**config.mk**
```make
export PLATFORM = ihp-sg13g2
export DESIGN_NAME = mybus_frame_tx
export DESIGN_NICKNAME = d
export VERILOG_FILES = /design/src/rtl/mybus_frame_tx.sv
export SDC_FILE = /design/constraint.sdc
export NUM_CORES = 1
export LEC_CHECK = 0
export BUFFER_PORTS_ARGS = -buffer_cell sg13g2_buf_2
export CAP_MARGIN = 5
export CORE_MARGIN = 22
export CORE_UTILIZATION = 50
export DETAILED_ROUTE_END_ITERATION = 7
export HOLD_SLACK_MARGIN = 0.06
export PLACE_DENSITY = 0.73
export SYNTH_ARGS = -nofsm -noshare
export SYNTH_HDL_FRONTEND = slang
export SYNTH_SLANG_ARGS = --single-unit
```
**constraint.sdc**
```tcl
create_clock -name ck -period 2.2 [get_ports ck]
set_clock_uncertainty 0.2 [all_clocks]
set_input_delay 0.22 -clock ck [delete_from_list [all_inputs] [get_ports ck]]
set_output_delay 0.22 -clock ck [all_outputs]
set_load 0.01 [all_outputs]
```
**src/rtl/mybus_frame_tx.sv**
```systemverilog
// MyBus frame transmitter: start strobe, DATA_W payload bits LSB first, optional
// even parity bit (MYBUS_FRAME_TX_PARITY_EN), then GAP_CYCLES idle cycles.
module mybus_frame_tx #(
  parameter int DATA_W     = 8,
  parameter int GAP_CYCLES = 2
) (
  input  logic              ck,
  input  logic              arst,
  input  logic [DATA_W-1:0] tx_data,
  input  logic              tx_valid,
  input  logic              isolate,
  output logic              tx_ready,
  output logic              start,
  output logic              data,
  output logic              busy,
  output logic              frame_done,
  output logic              frame_abort
);

  localparam int BW = (DATA_W > 1) ? $clog2(DATA_W) : 1;

`ifdef MYBUS_FRAME_TX_PARITY_EN
  typedef enum logic [2:0] {IDLE, START, SHIFT, PARITY, GAP} state_t;
  logic par_q, par_nx;
`else
  typedef enum logic [2:0] {IDLE, START, SHIFT, GAP} state_t;
`endif

  state_t            state, state_nx;
  logic [DATA_W-1:0] sreg, sreg_nx;
  logic [BW-1:0]     bit_cnt, bit_nx;
  logic [3:0]        gap_cnt, gap_nx;
  logic              aborted, aborted_nx;
  logic              start_nx, data_nx, done_nx, abort_nx;

  assign tx_ready = (state == IDLE) && !isolate;

  always_comb begin
    state_nx   = state;
    sreg_nx    = sreg;
    bit_nx     = bit_cnt;
    gap_nx     = gap_cnt;
    aborted_nx = aborted;
    start_nx   = 1'b0;
    data_nx    = 1'b0;
    done_nx    = 1'b0;
    abort_nx   = 1'b0;
`ifdef MYBUS_FRAME_TX_PARITY_EN
    par_nx     = par_q;
`endif
    case (state)
      IDLE: if (tx_valid && tx_ready) begin
        state_nx   = START;
        sreg_nx    = tx_data;
        bit_nx     = '0;
        aborted_nx = 1'b0;
        start_nx   = 1'b1;
`ifdef MYBUS_FRAME_TX_PARITY_EN
        par_nx     = ^tx_data;
`endif
      end
      START, SHIFT: begin
        if (isolate) begin
          state_nx   = GAP;
          gap_nx     = '0;
          aborted_nx = 1'b1;
          abort_nx   = 1'b1;
        end else if (state == SHIFT && bit_cnt == BW'(DATA_W - 1)) begin
`ifdef MYBUS_FRAME_TX_PARITY_EN
          state_nx = PARITY;
          data_nx  = par_q;
`else
          state_nx = GAP;
          gap_nx   = '0;
          done_nx  = (GAP_CYCLES == 1);
`endif
        end else begin
          // Each shift cycle presents sreg[0]; the counter tracks the bit on the line.
          state_nx = SHIFT;
          data_nx  = sreg[0];
          sreg_nx  = {1'b0, sreg[DATA_W-1:1]};
          bit_nx   = (state == START) ? '0 : bit_cnt + 1'b1;
        end
      end
`ifdef MYBUS_FRAME_TX_PARITY_EN
      PARITY: begin
        state_nx = GAP;
        gap_nx   = '0;
        if (isolate) begin
          aborted_nx = 1'b1;
          abort_nx   = 1'b1;
        end else begin
          done_nx = (GAP_CYCLES == 1);
        end
      end
`endif
      GAP: begin
        if (int'(gap_cnt) == GAP_CYCLES - 1) begin
          state_nx = IDLE;
        end else begin
          gap_nx  = gap_cnt + 1'b1;
          done_nx = !aborted && (int'(gap_cnt) == GAP_CYCLES - 2);
        end
      end
      default: state_nx = IDLE;
    endcase
  end

  always_ff @(posedge ck or posedge arst) begin
    if (arst) begin
      state       <= IDLE;
      sreg        <= '0;
      bit_cnt     <= '0;
      gap_cnt     <= '0;
      aborted     <= 1'b0;
      start       <= 1'b0;
      data        <= 1'b0;
      busy        <= 1'b0;
      frame_done  <= 1'b0;
      frame_abort <= 1'b0;
    end else begin
      state       <= state_nx;
      sreg        <= sreg_nx;
      bit_cnt     <= bit_nx;
      gap_cnt     <= gap_nx;
      aborted     <= aborted_nx;
      start       <= start_nx;
      data        <= data_nx;
      busy        <= (state_nx != IDLE);
      frame_done  <= done_nx;
      frame_abort <= abort_nx;
    end
  end

`ifdef MYBUS_FRAME_TX_PARITY_EN
  always_ff @(posedge ck or posedge arst) begin
    if (arst) par_q <= 1'b0;
    else      par_q <= par_nx;
  end
`endif

endmodule

```
# Word level (Yosys, flattened, before mapping)
# Index checks and enable logic that the tools add are counted.
classes:
  addsub: 2
  n_eq_ne: 11
  mux: 30
  n_reduce_logical: 15
ops:
  columns: ["cell", "n"]
  rows:
  - ["$mux 8", 3]
  - ["$mux 3", 6]
  - ["$pmux 8 s2", 1]
  - ["$mux 1", 13]
  - ["$mux 4", 3]
  - ["$pmux 3 s3", 1]
  - ["$ne 2x2->1 const B", 4]
  - ["$pmux 4 s2", 1]
  - ["$eq 3x2->1 const B", 2]
  - ["$pmux 3 s2", 1]
  - ["$reduce_and 3->1", 2]
  - ["$add 4x1->4 const B", 1]
  - ["$eq 4x2->1 const B", 1]
  - ["$logic_and 1x1->1", 4]
  - ["$logic_not 4->1", 1]
  - ["$reduce_and 4->1", 1]
  - ["$reduce_bool 2->1", 2]
  - ["$add 3x1->3 const B", 1]
  - ["$eq 3x1->1 const B", 1]
  - ["$eq 3x3->1 const B", 1]
  - ["$logic_not 3->1", 1]
  - ["$ne 3x3->1 const B", 1]
  - ["$reduce_bool 3->1", 1]
  - ["$logic_not 1->1", 2]
  - ["3 further kinds", 3]
word_totals:
  regBits: 24
  word_cells: 68

# Longest topological paths before layout
# Gate-level depths: netlist of run 1.
depth:
  depth_word: 6
  depth_mapped: 6
  mapped_depth_nobuf: 4

# Least setup slack after synthesis of run 1
# No wires, ideal clock.
synth_path:
  path_type: "reg-to-reg"
  start: "register state[0]"
  end: "register sreg[0]"
  setup_ns: 0.122
  t_arrival_ns: 0.904
  setup_slack_ns: 0.974
  stages_incl_launch_ff: 5
  path_buffers: 1
  synth_period_minus_slack_ns: 1.226
  path_cell_list: "dfrbpq_1 -> buf_8 -> xor2_1 -> mux2_1 -> mux2_1"
synth_via:
  elab_chain_len: 5
  elab_cells_between_ends: 13
  classes_between: "eq/ne: 5; mux: 1; reduce/logical: 7"
synth_rtl:
  columns: ["element", "line", "text"]
  rows:
  - ["start, declared", "29", "state_t state, state_nx;"]
  - ["start signal, assigned", "122", "state <= state_nx;"]
  - ["$logic_not 3->1", "36, 51", null]
  - ["$logic_and 1x1->1", "36", "assign tx_ready = (state == IDLE) && !isolate;"]
  - ["$logic_and 1x1->1", "52", "IDLE: if (tx_valid && tx_ready) begin"]
  - ["$ne 2x1->1 (no source line)", null, null]
  - ["$reduce_and 4->1 (no source line)", null, null]
  - ["end signal, assigned", "123", "sreg <= sreg_nx;"]
  - ["end, declared", "30", "logic [DATA_W-1:0] sreg, sreg_nx;"]
# Parallel ways exist; a longest one is shown, timed or not.
# A chain may end at the register's enable or synchronous reset.

# Worst setup path after layout of run 1
layout_path:
  start: "register state[0]"
  end: "register sreg[4]"
# The elaborated chain is that of the path after synthesis.

==> run summary, run 1 <==
The run finished with clean final reports. The floorplan die area is 11800 sq um. The number of I/O port buffers is 17. The worst setup path is launched from a flip-flop. The flow inserted 0 tap cells. For this run, the total global-route usage over all layers was measured as 0.0395.

The first global-routing pass estimated 5.20 mm of wire. For this block, the initial DRC count from the detailed router was 67. The cell area after synthesis came out at 2090 sq um. The number of pins exceeding their max-slew limit in the final report came out at 0. In this run the power spent charging and discharging nets is 0.000362 W. Of the synthesized area, sequential elements account for 0.540. The number of clock buffers added by TritonCTS is 5. The initial utilization of the core area, before any placement, comes to 0.537.

In this run the post-CTS setup repair buffer count came out at 0. The data arrival at the endpoint of the critical path came out at 1.29 ns. The top achievable clock speed came out at 710 MHz. The final number of setup-violating endpoints came out at 0. The number of synthesized register bits is 23. The post-synth net total came out at 123.

The routed wirelength normalized by instance count came out at 22.2 um. The wire length on Metal2 is 1.60 mm. The internal power consumption is 0.00110 W. The maximum fanout encountered on the critical timing path came out at 8. The final wirelength is 3.09 mm.

For this run the aggregate overflow at the end of global routing stands at 0. The count of placed standard cells in the final layout, fillers left out came out at 139. The clock passes through at most 2 buffers. The number of detailed-routing iterations run before antenna repair came out at 4. Summed over all cells, the static leakage comes to 110 nW. In this run, placement finished with an instance count of 132. The setup TNS came out at 0 ns. The number of vias after detailed routing is 838. The area overhead of the layout relative to synthesis came out at 10.9%. The class of the most critical hold timing path is primary input to asynchronous set/reset pin. The die is 109 um wide. TritonCTS built the clock tree. The weighted congestion at the end of routability-driven global placement came out at 0.508. The worst setup path is captured at a flip-flop. The number of hold violations in the final report is 0. The tool flagged a number of max-cap violations equal to 0. The number of H-tree branching levels came out at 2. At the end of the flow, the number of nets in the layout was 152.

The count of cell types in the netlist is 21. Dividing the final minimum period by the clock period gives 0.641. The initial antenna violation count is 0. The area of the core came out at 3890 sq um. Of the total power, the clock network draws 0.088.

The pin count of the biggest net entering global routing came out at 9. For the finished layout, the period the worst path requires is 1.41 ns. The worst slew margin relative to its limit came out at 0.912. In this run the vertical extent of the chip is 109 um. 0 antenna diodes ended up in the layout.

The slew of the pin with the lowest slew margin came out at 0.221 ns. The max-fanout violation count came out at 0. The share of post-route cells with drive strength above 1 is 0.158. The final routed DRC violation total is 0. The worst endpoint required time came out at 2.08 ns.

Clock tree synthesis selected as its root buffer the cell sg13g2_buf_2. The site row count came out at 16. The switching share of power is 0.248.

The power per cell area is 630 nW/um^2. The power share of the combinational group is 0.321. Setup repair after global routing left no endpoint under its margin. The average cell area after synthesis came out at 18.8 sq um.

Once layout is complete, the utilization of the core stands at 0.595. The critical path is of the flip-flop to flip-flop type. The routed length on Metal4 came out at 85 um. The remaining number of nets flagged by the antenna check after routing is 0. The detailed placement HPWL came out at 2.48 mm. The count of warnings emitted by yosys is 1. The post-CTS clock slew at the launch and capture registers of the worst setup and hold paths is 0.07 ns. For this design the top-level I/O count stands at 18. The via density per instance came out at 6.03. The largest vdd supply drop is 0.00335 V. The routed length on Metal3 is 1.40 mm.

The fraction of power consumed by sequential logic is 0.591. The later pin in the worst-skew pair is clocked with a latency of 0.19 ns. The number of clock sinks seen by CTS came out at 23. The total design power came out at 0.00146 W. The synthesized instance count came out at 111. The number of global-route vias before repair is 871.
==> layout by cell type, fill, tap and decap left out, drive strengths merged, types with 4 or more instances in the layout <==
cell type  synthesis  layout
buf                5      31
o21ai              8       8
nor3               7       7
a21oi              7       7
dfrbpq            23      23
a22oi              4       4
nand2b             5       5
mux2              15      15
inv                6       7
nand2              4       4
a21o               6       6
nor2               7       7
==> cell usage after synthesis (all sizes together) <==
cell    instances  area share
a21oi           7       0.030
nand2           4       0.014
a21o            6       0.036
a22oi           4       0.021
or2             1      0.0043
buf             5       0.029
nand3           1      0.0043
nor2            7       0.024
nor2b           3       0.013
dfrbpq         23        0.54
o21ai           8       0.035
and3            2       0.012
mux2           15        0.13
xor2            3       0.021
nand2b          5       0.022
nor3            7       0.030
inv             6       0.016
and2            3       0.013
nor4            1      0.0052
==> state kept, by name, summed over array words and instances, names as in the netlist <==
name         cells
sreg             8
state            2
data             1
aborted          1
bit_cnt          3
frame_done       1
busy             1
start            1
frame_abort      1
gap_cnt          4
==> cell type report <==
cell class	count	area, sq um
sequential	23	1130
clock buffer	5	45.4
timing repair buffer	27	236
inverter	6	32.7
multi-input combinational	77	869
clock inverter	1	5.44
fill	209	1570
==> critical path, cell delays in order, from the launching register on <==
cell and delay (ns):
sg13g2_dfrbpq_1 0.23, sg13g2_buf_1 0.18, sg13g2_xor2_1 0.16, sg13g2_buf_1 0.21, sg13g2_mux2_1 0.21, sg13g2_mux2_1 0.11
==> metrics by stage <==
stage / hold slack (ns) / worst slack, ns / area (sq um)
4_1_cts: 0.0671 / 0.792 / 2320
3_5_place_dp: 0.0739 / 0.812 / 2250
5_1_grt: 0.0661 / 0.684 / 2320
2_1_floorplan: 0.0521 / 0.974 / 2090
6_report: 0.0741 / 0.791 / 2320
3_3_place_gp: 0.0746 / 0.855 / 2250
==> routing by layer <==
layer   track usage  part of all wire
Metal5            0                 0
Metal4            0             0.028
Metal3       0.0642              0.45
Metal2       0.0979              0.52
==> path summary, 6_finish.rpt <==
path / slack, ns / cells after the start / from / endpoint
setup / recovery: 0.79 / 5 / state[0] / sreg[4]
hold / removal: 0.07 / 2 / arst / sreg[5]
setup reg to reg: 0.79 / 5 / state[0] / sreg[4]
hold reg to reg: 0.09 / 2 / sreg[0] / data
max in group asynchronous: 1.25 / 4 / arst / gap_cnt[1]
min in group ck: 0.08 / 4 / tx_data[7] / sreg[7]
==> power by group through the flow <==
stage | Clock [W] | Combinational, W | Sequential [W]
floorplan | 0 | 0.000402 | 0.000855
global placement | 0 | 0.000456 | 0.000869
detailed placement | 0 | 0.000473 | 0.000873
CTS | 0.000134 | 0.000474 | 0.000862
global route | 0.000153 | 0.000518 | 0.000873
finish | 0.000129 | 0.000469 | 0.000862
==> timing repair <==
item                      in CTS  in global routing
hold endpoints to repair       2                  0
gates resized for setup        0                  0
hold buffers                   1                  0
==> cells by family (layout without fill, tap and decap cells) <==
logic type / count (synthesis) / after routing / share of synthesized area
DFF: 23 / 23 / 0.540
xor gates and xnor gates: 3 / 3 / 0.0209
and+or+nand+nor: 34 / 34 / 0.142
muxes: 15 / 15 / 0.130
AOI/OAI and AO/OA: 25 / 25 / 0.122
buffers and inverters: 11 / 39 / 0.0443
No activity file was read; power rests on OpenSTA's default activity.
==> inputs of run 2 (changes only) <==
clock period = 1.3 ns   (was 2.2 ns; I/O delays follow)
==> run 2 against run 1 <==
  * Sequential power increased by 72%
  * Non-clock buffer count grew 15
  * Power up 76%
  * Register-to-register slack lost 0.72 ns
  * Critical path depth is the same
  * Final cell count is 11% higher
  * Largest cell class unchanged
==> run summary, run 2 (synthesis gave the netlist of run 1 again) <==
The number of I/O port buffers came out at 17. The number of vias after detailed routing is 933. The max-fanout violation count was 0.

Of the total power, registers draw 0.574. For the pin with the worst max-slew slack, the measured transition is 0.245 ns. The antenna diode count is 0. Relative to the synthesized area, the layout overhead comes to 22.7%.

In the final layout, the registers with the most flip-flops are sreg x8, gap_cnt x4, bit_cnt x3. The post-layout net count came out at 167. TritonCTS built the clock tree.

The library cells used most frequently in the layout, excluding fill and tap cells, are sg13g2_buf_2 (24), sg13g2_dfrbpq_1 (22), sg13g2_mux2_1 (15), sg13g2_dlygate4sd3_1 (15). The switching share of power is 0.259. The share of post-route cells with drive strength above 1 came out at 0.175. The final standard cell utilization of the core came out at 0.659. The number of flip-flops in the largest register came out at 8. The master cell of the clock root buffer is sg13g2_buf_2.

In this run the number of H-tree levels came out at 2. The leakage power total came out at 98.2 nW. Data on the critical path is required at its endpoint by 1.17 ns.

Clock tree synthesis inserted a total of 5 buffers. The setup TNS came out at 0 ns. The initial antenna violation count is 0. At the end of routability-driven placement, the weighted congestion stood at 0.508. The source-to-sink clock delay at the later pin of the worst-skew pair is 0.19 ns. The number of hold violations in the final report is 0. The total I/O pin count came out at 18.

The number of detailed-routing iterations run before antenna repair came out at 4. The worst setup path is launched from a primary input. The power dissipated by switching net loads is 0.000665 W. The largest vdd supply drop came out at 0.00857 V. The worst slew margin relative to its limit came out at 0.902. The number of setup buffers added after CTS is 0. The pin count of the biggest net entering global routing came out at 9. The y dimension of the die is 109 um. STA puts the critical path data arrival time at 1.10 ns.

The post-CTS clock slew at the launch and capture registers of the worst setup and hold paths is 0.07 ns. Across every metal layer, demand over resource in global routing totals 0.0463. The final critical-path required period is 1.23 ns. The maximum buffer depth of the clock tree came out at 2.

The register bank with the most flops is sreg. The total congestion overflow came out at 0. The run finished with clean final reports. Cell internal power was estimated by the tool at 0.00190 W. The number of global-route vias before repair came to 982. The floorplan step set the die width to 109 um. The power share of the combinational group is 0.340. The number of well taps is 0. In this run, the number of DRC markers left after iteration 0 of detailed routing was 75. The detailed placement HPWL is 2.63 mm. The worst hold path belongs to the class primary input to flip-flop. By startpoint and endpoint, the worst setup path is classified as primary input to flip-flop. The power per cell area is 1000 nW/um^2.

The total of max-cap violations is 0. The initial core utilization is 0.537. The final number of setup-violating endpoints is 0. The top achievable clock speed is 813 MHz. The remaining number of nets flagged by the antenna check after routing came out at 0. The final worst-path cycle share is 0.946. STA classifies the critical path endpoint as a flip-flop.

The die covers 11800 sq um. The global-route wire length before repair is 6.06 mm. The part of the power in the clock network came out at 0.086. The routed wirelength normalized by instance count is 24.2 um. The site row count came out at 16. The tree built by TritonCTS fans out to 23 sinks.

The number of pins exceeding their max-slew limit in the final report is 0. Setup repair after global routing left no endpoint under its margin. After detailed routing, the number of vias per cell comes to 6.06. The final routed DRC violation total is 0. The area of the core is 3890 sq um.

The commonest non-fill, non-tap cell in the layout is sg13g2_buf_2. The maximum fanout encountered on the critical timing path came out at 8. Hold is met by 0.0704 ns. Summed over all layers, the routed wires come to 3.73 mm.
[run 2: cell type report]
type | instances | area [sq um]
timing repair buffer | 42 | 475
fill | 198 | 1330
clock buffer | 5 | 45.4
sequential | 23 | 1130
inverter | 6 | 32.7
clock inverter | 1 | 5.44
multi-input combinational | 77 | 875
[run 2: per-layer routing]
layer	GRT usage	wire, um	share of wire
Metal5	0	0	0
Metal4	0.00200	116	0.031
Metal3	0.0657	1520	0.41
Metal2	0.126	2100	0.56
[run 2: worst paths after layout]
path / start / to / slack (ns) / cells after the start
max reg2reg: bit_cnt[0] / sreg[0] / 0.07 / 4
max in group asynchronous: arst / gap_cnt[1] / 0.16 / 4
min reg2reg: aborted / frame_done / 0.09 / 1
min: isolate / aborted / 0.07 / 4
min in group asynchronous: arst / sreg[5] / 0.42 / 3
max: isolate / sreg[0] / 0.07 / 5
[run 2: per-stage QoR]
stage / cells / worst slack, ns / total power, W / cell area, sq um
CTS: 154 / 0.0271 / 0.00255 / 2550
global placement: 133 / 0.112 / 0.00226 / 2260
floorplan: 111 / 0.0745 / 0.00213 / 2090
detailed placement: 133 / 0.0570 / 0.00231 / 2260
global route: 154 / 0.0144 / 0.00271 / 2560
finish: 154 / 0.0705 / 0.00257 / 2560
[run 2: critical path, cell delays in order]
cell	delay, ns
sg13g2_buf_2	0.06
sg13g2_dlygate4sd3_1	0.39
sg13g2_a21oi_1	0.10
sg13g2_and2_2	0.21
sg13g2_mux2_1	0.20
[run 2: power groups by stage]
stage	Sequential (W)	Clock (W)	Combinational, W
after floorplan	0.00145	0	0.000680
after global placement	0.00147	0	0.000788
after detailed placement	0.00149	0	0.000816
after CTS	0.00147	0.000226	0.000849
after global routing	0.00150	0.000249	0.000958
final	0.00148	0.000220	0.000874
[run 2: timing repair]
| action | in CTS | in global routing |
|---|---|---|
| gates resized for setup | 0 | 4 |
| hold buffers | 15 | 0 |
| hold endpoints to repair | 17 | 0 |
| endpoints found under the setup margin | 0 | 10 |
==> inputs of run 3 (changes only) <==
MAX_ROUTING_LAYER = Metal4   (was unset)
==> run 3 against run 2 <==
  * Power decreased by 0.15%
  * Final cell count unchanged
  * Sequential cell count unchanged
  * Clock power about the same
  * Routed wire length increased by 0.24%
  * Critical path type unchanged
  * Highest routed layer unchanged
==> run summary, run 3 (synthesis gave the netlist of run 1 again) <==
The run finished with clean final reports. The detailed placement HPWL came out at 2.63 mm. The library cells used most frequently in the layout, excluding fill and tap cells, are sg13g2_buf_2 (24), sg13g2_dfrbpq_1 (22), sg13g2_mux2_1 (15), sg13g2_dlygate4sd3_1 (15).

Entering global routing, the biggest net connects 9 pins. The area of the core is 3890 sq um. The total congestion overflow came out at 0. The part of the power in the clock network came out at 0.085. After the first detailed-routing iteration, the DRC count stood at 71. The number of clock sinks seen by CTS came out at 23.

The number of pins exceeding their max-slew limit in the final report is 0. The total of max-cap violations came out at 0. Once detail routing completed, the nets flagged for antenna violations numbered 0. The top achievable clock speed came out at 816 MHz. The final wirelength is 3.74 mm.

The analysis attributes to net switching a power of 0.000661 W. The maximum buffer depth of the clock tree is 2. The worst setup path is launched from a primary input. For the worst-skew pair, the clock arrives at the later sink with an insertion delay of 0.19 ns. Dividing the detail-routed wire length by the instance count gives 24.3 um. The post-layout net count is 167. The max-fanout violation count came out at 0.

The data arrival at the endpoint of the critical path is 1.09 ns. From synthesis to final layout, the design area changed by 22.7%. The master cell of the clock root buffer is sg13g2_buf_2. The weighted congestion at the end of routability-driven global placement is 0.628. The flow inserted 0 tap cells.

In this run the worst path has a maximum fanout of 8. The worst setup path is of the primary input to flip-flop kind. The leakage power total is 98.2 nW. The number of vias after detailed routing came out at 919. The site row count is 16.

The largest registers in the layout are sreg x8, gap_cnt x4, bit_cnt x3. The setup TNS came out at 0 ns. The worst setup path is captured at a flip-flop. The largest vdd supply drop is 0.00857 V.

The total I/O pin count came out at 18. TritonCTS built the clock tree. The total CTS buffers is 5. The register with the most flip-flops in the layout has 8 of them. The number of H-tree branching levels is 2. After detailed routing, the number of remaining DRC violations is 0. For the worst setup path, the data required time is 1.17 ns. Input and output buffers added on the ports amount to 17. The final number of setup-violating endpoints came out at 0. Cell internal power was estimated by the tool at 0.00190 W.

The number of global-route vias before repair is 987. The class of the most critical hold timing path is primary input to flip-flop. The share of total power dissipated in sequential elements is 0.575. The switching share of power came out at 0.258. The antenna diode count came out at 0.

At the end of the flow the core is filled with cells to 0.659. Of the cells placed in the final design, the portion with a size suffix greater than 1 is 0.175. Counting flops per register, the top entry is sreg. The overall routing resource usage is 0.0647. The global-route wire length before repair is 6.11 mm. Clock-pin slew was measured on the worst setup and hold paths at 0.07 ns. The final critical-path required period is 1.23 ns.

Dividing the final minimum period by the clock period gives 0.943. The y dimension of the die is 109 um. The horizontal extent of the die is 109 um. The worst setup slack for register-to-register paths came out at 0.08 ns. The initial utilization of the core area, before any placement, comes to 0.537. The power share of the combinational group is 0.340. The slew of the pin with the lowest slew margin is 0.244 ns. The commonest non-fill, non-tap cell in the layout is sg13g2_buf_2. Power spread over the standard cell area amounts to 1000 nW/um^2. The die covers 11800 sq um. The worst pin sits at a relative slew slack of 0.903. The initial antenna violation count is 0. The via density per instance is 5.97. The number of detailed-routing iterations run before antenna repair came out at 4.

Setup repair after global routing left no endpoint under its margin. The number of hold violations in the final report is 0.
run 3: through the flow:
stage / total power, W / instance area, sq um / worst slack [ns] / instances / hold slack, ns
2_1_floorplan: 0.00213 / 2090 / 0.0745 / 111 / 0.0445
6_report: 0.00257 / 2560 / 0.0745 / 154 / 0.0723
3_3_place_gp: 0.00226 / 2260 / 0.112 / 133 / 0.0712
5_1_grt: 0.00271 / 2560 / 0.0143 / 154 / 0.0626
4_1_cts: 0.00255 / 2550 / 0.0271 / 154 / 0.0612
3_5_place_dp: 0.00231 / 2260 / 0.0570 / 133 / 0.0679
run 3: power by group through the flow:
stage                     Clock [W]  Combinational, W  Sequential, W
after floorplan                   0          0.000680        0.00145
after global placement            0          0.000788        0.00147
after detailed placement          0          0.000816        0.00149
after CTS                  0.000226          0.000849        0.00147
after global routing       0.000249          0.000958        0.00150
final                      0.000218          0.000872        0.00148
run 3: layout make-up:
class,count,area [sq um]
fillers,198,1330
multi-input cells,77,875
repair buffers,42,475
clock buffers,5,45.4
clock inverters,1,5.44
flip-flops and latches,23,1130
inverters,6,32.7
run 3: what timing repair did:
| item | in CTS | in global routing |
|---|---|---|
| endpoints found under the hold margin | 17 | 0 |
| hold buffers | 15 | 0 |
| setup buffers | 0 | 0 |
| setup endpoints to repair | 0 | 10 |
| resized for setup | 0 | 4 |
run 3: critical path, cell delays in order:
cell                  delay, ns
sg13g2_buf_2               0.06
sg13g2_dlygate4sd3_1       0.39
sg13g2_a21oi_1             0.10
sg13g2_and2_2              0.21
sg13g2_mux2_1              0.20
run 3: worst paths after layout:
| path | start | end | cells past startpoint |
|---|---|---|---|
| worst max-delay path | isolate | sreg[0] | 5 |
| worst min-delay path | isolate | aborted | 4 |
| worst max register to register | bit_cnt[0] | sreg[0] | 4 |
| worst min register to register | aborted | frame_done | 1 |
| max in group asynchronous | arst | gap_cnt[1] | 4 |
| min in group asynchronous | arst | sreg[5] | 3 |
run 3: metal layers:
metal   up-vias  GRT usage  wire length [um]
Metal2      410      0.126              2130
Metal1      491          -                 -
Metal5        -          -                 0
Metal3       18     0.0657              1500
Metal4        0    0.00200               110
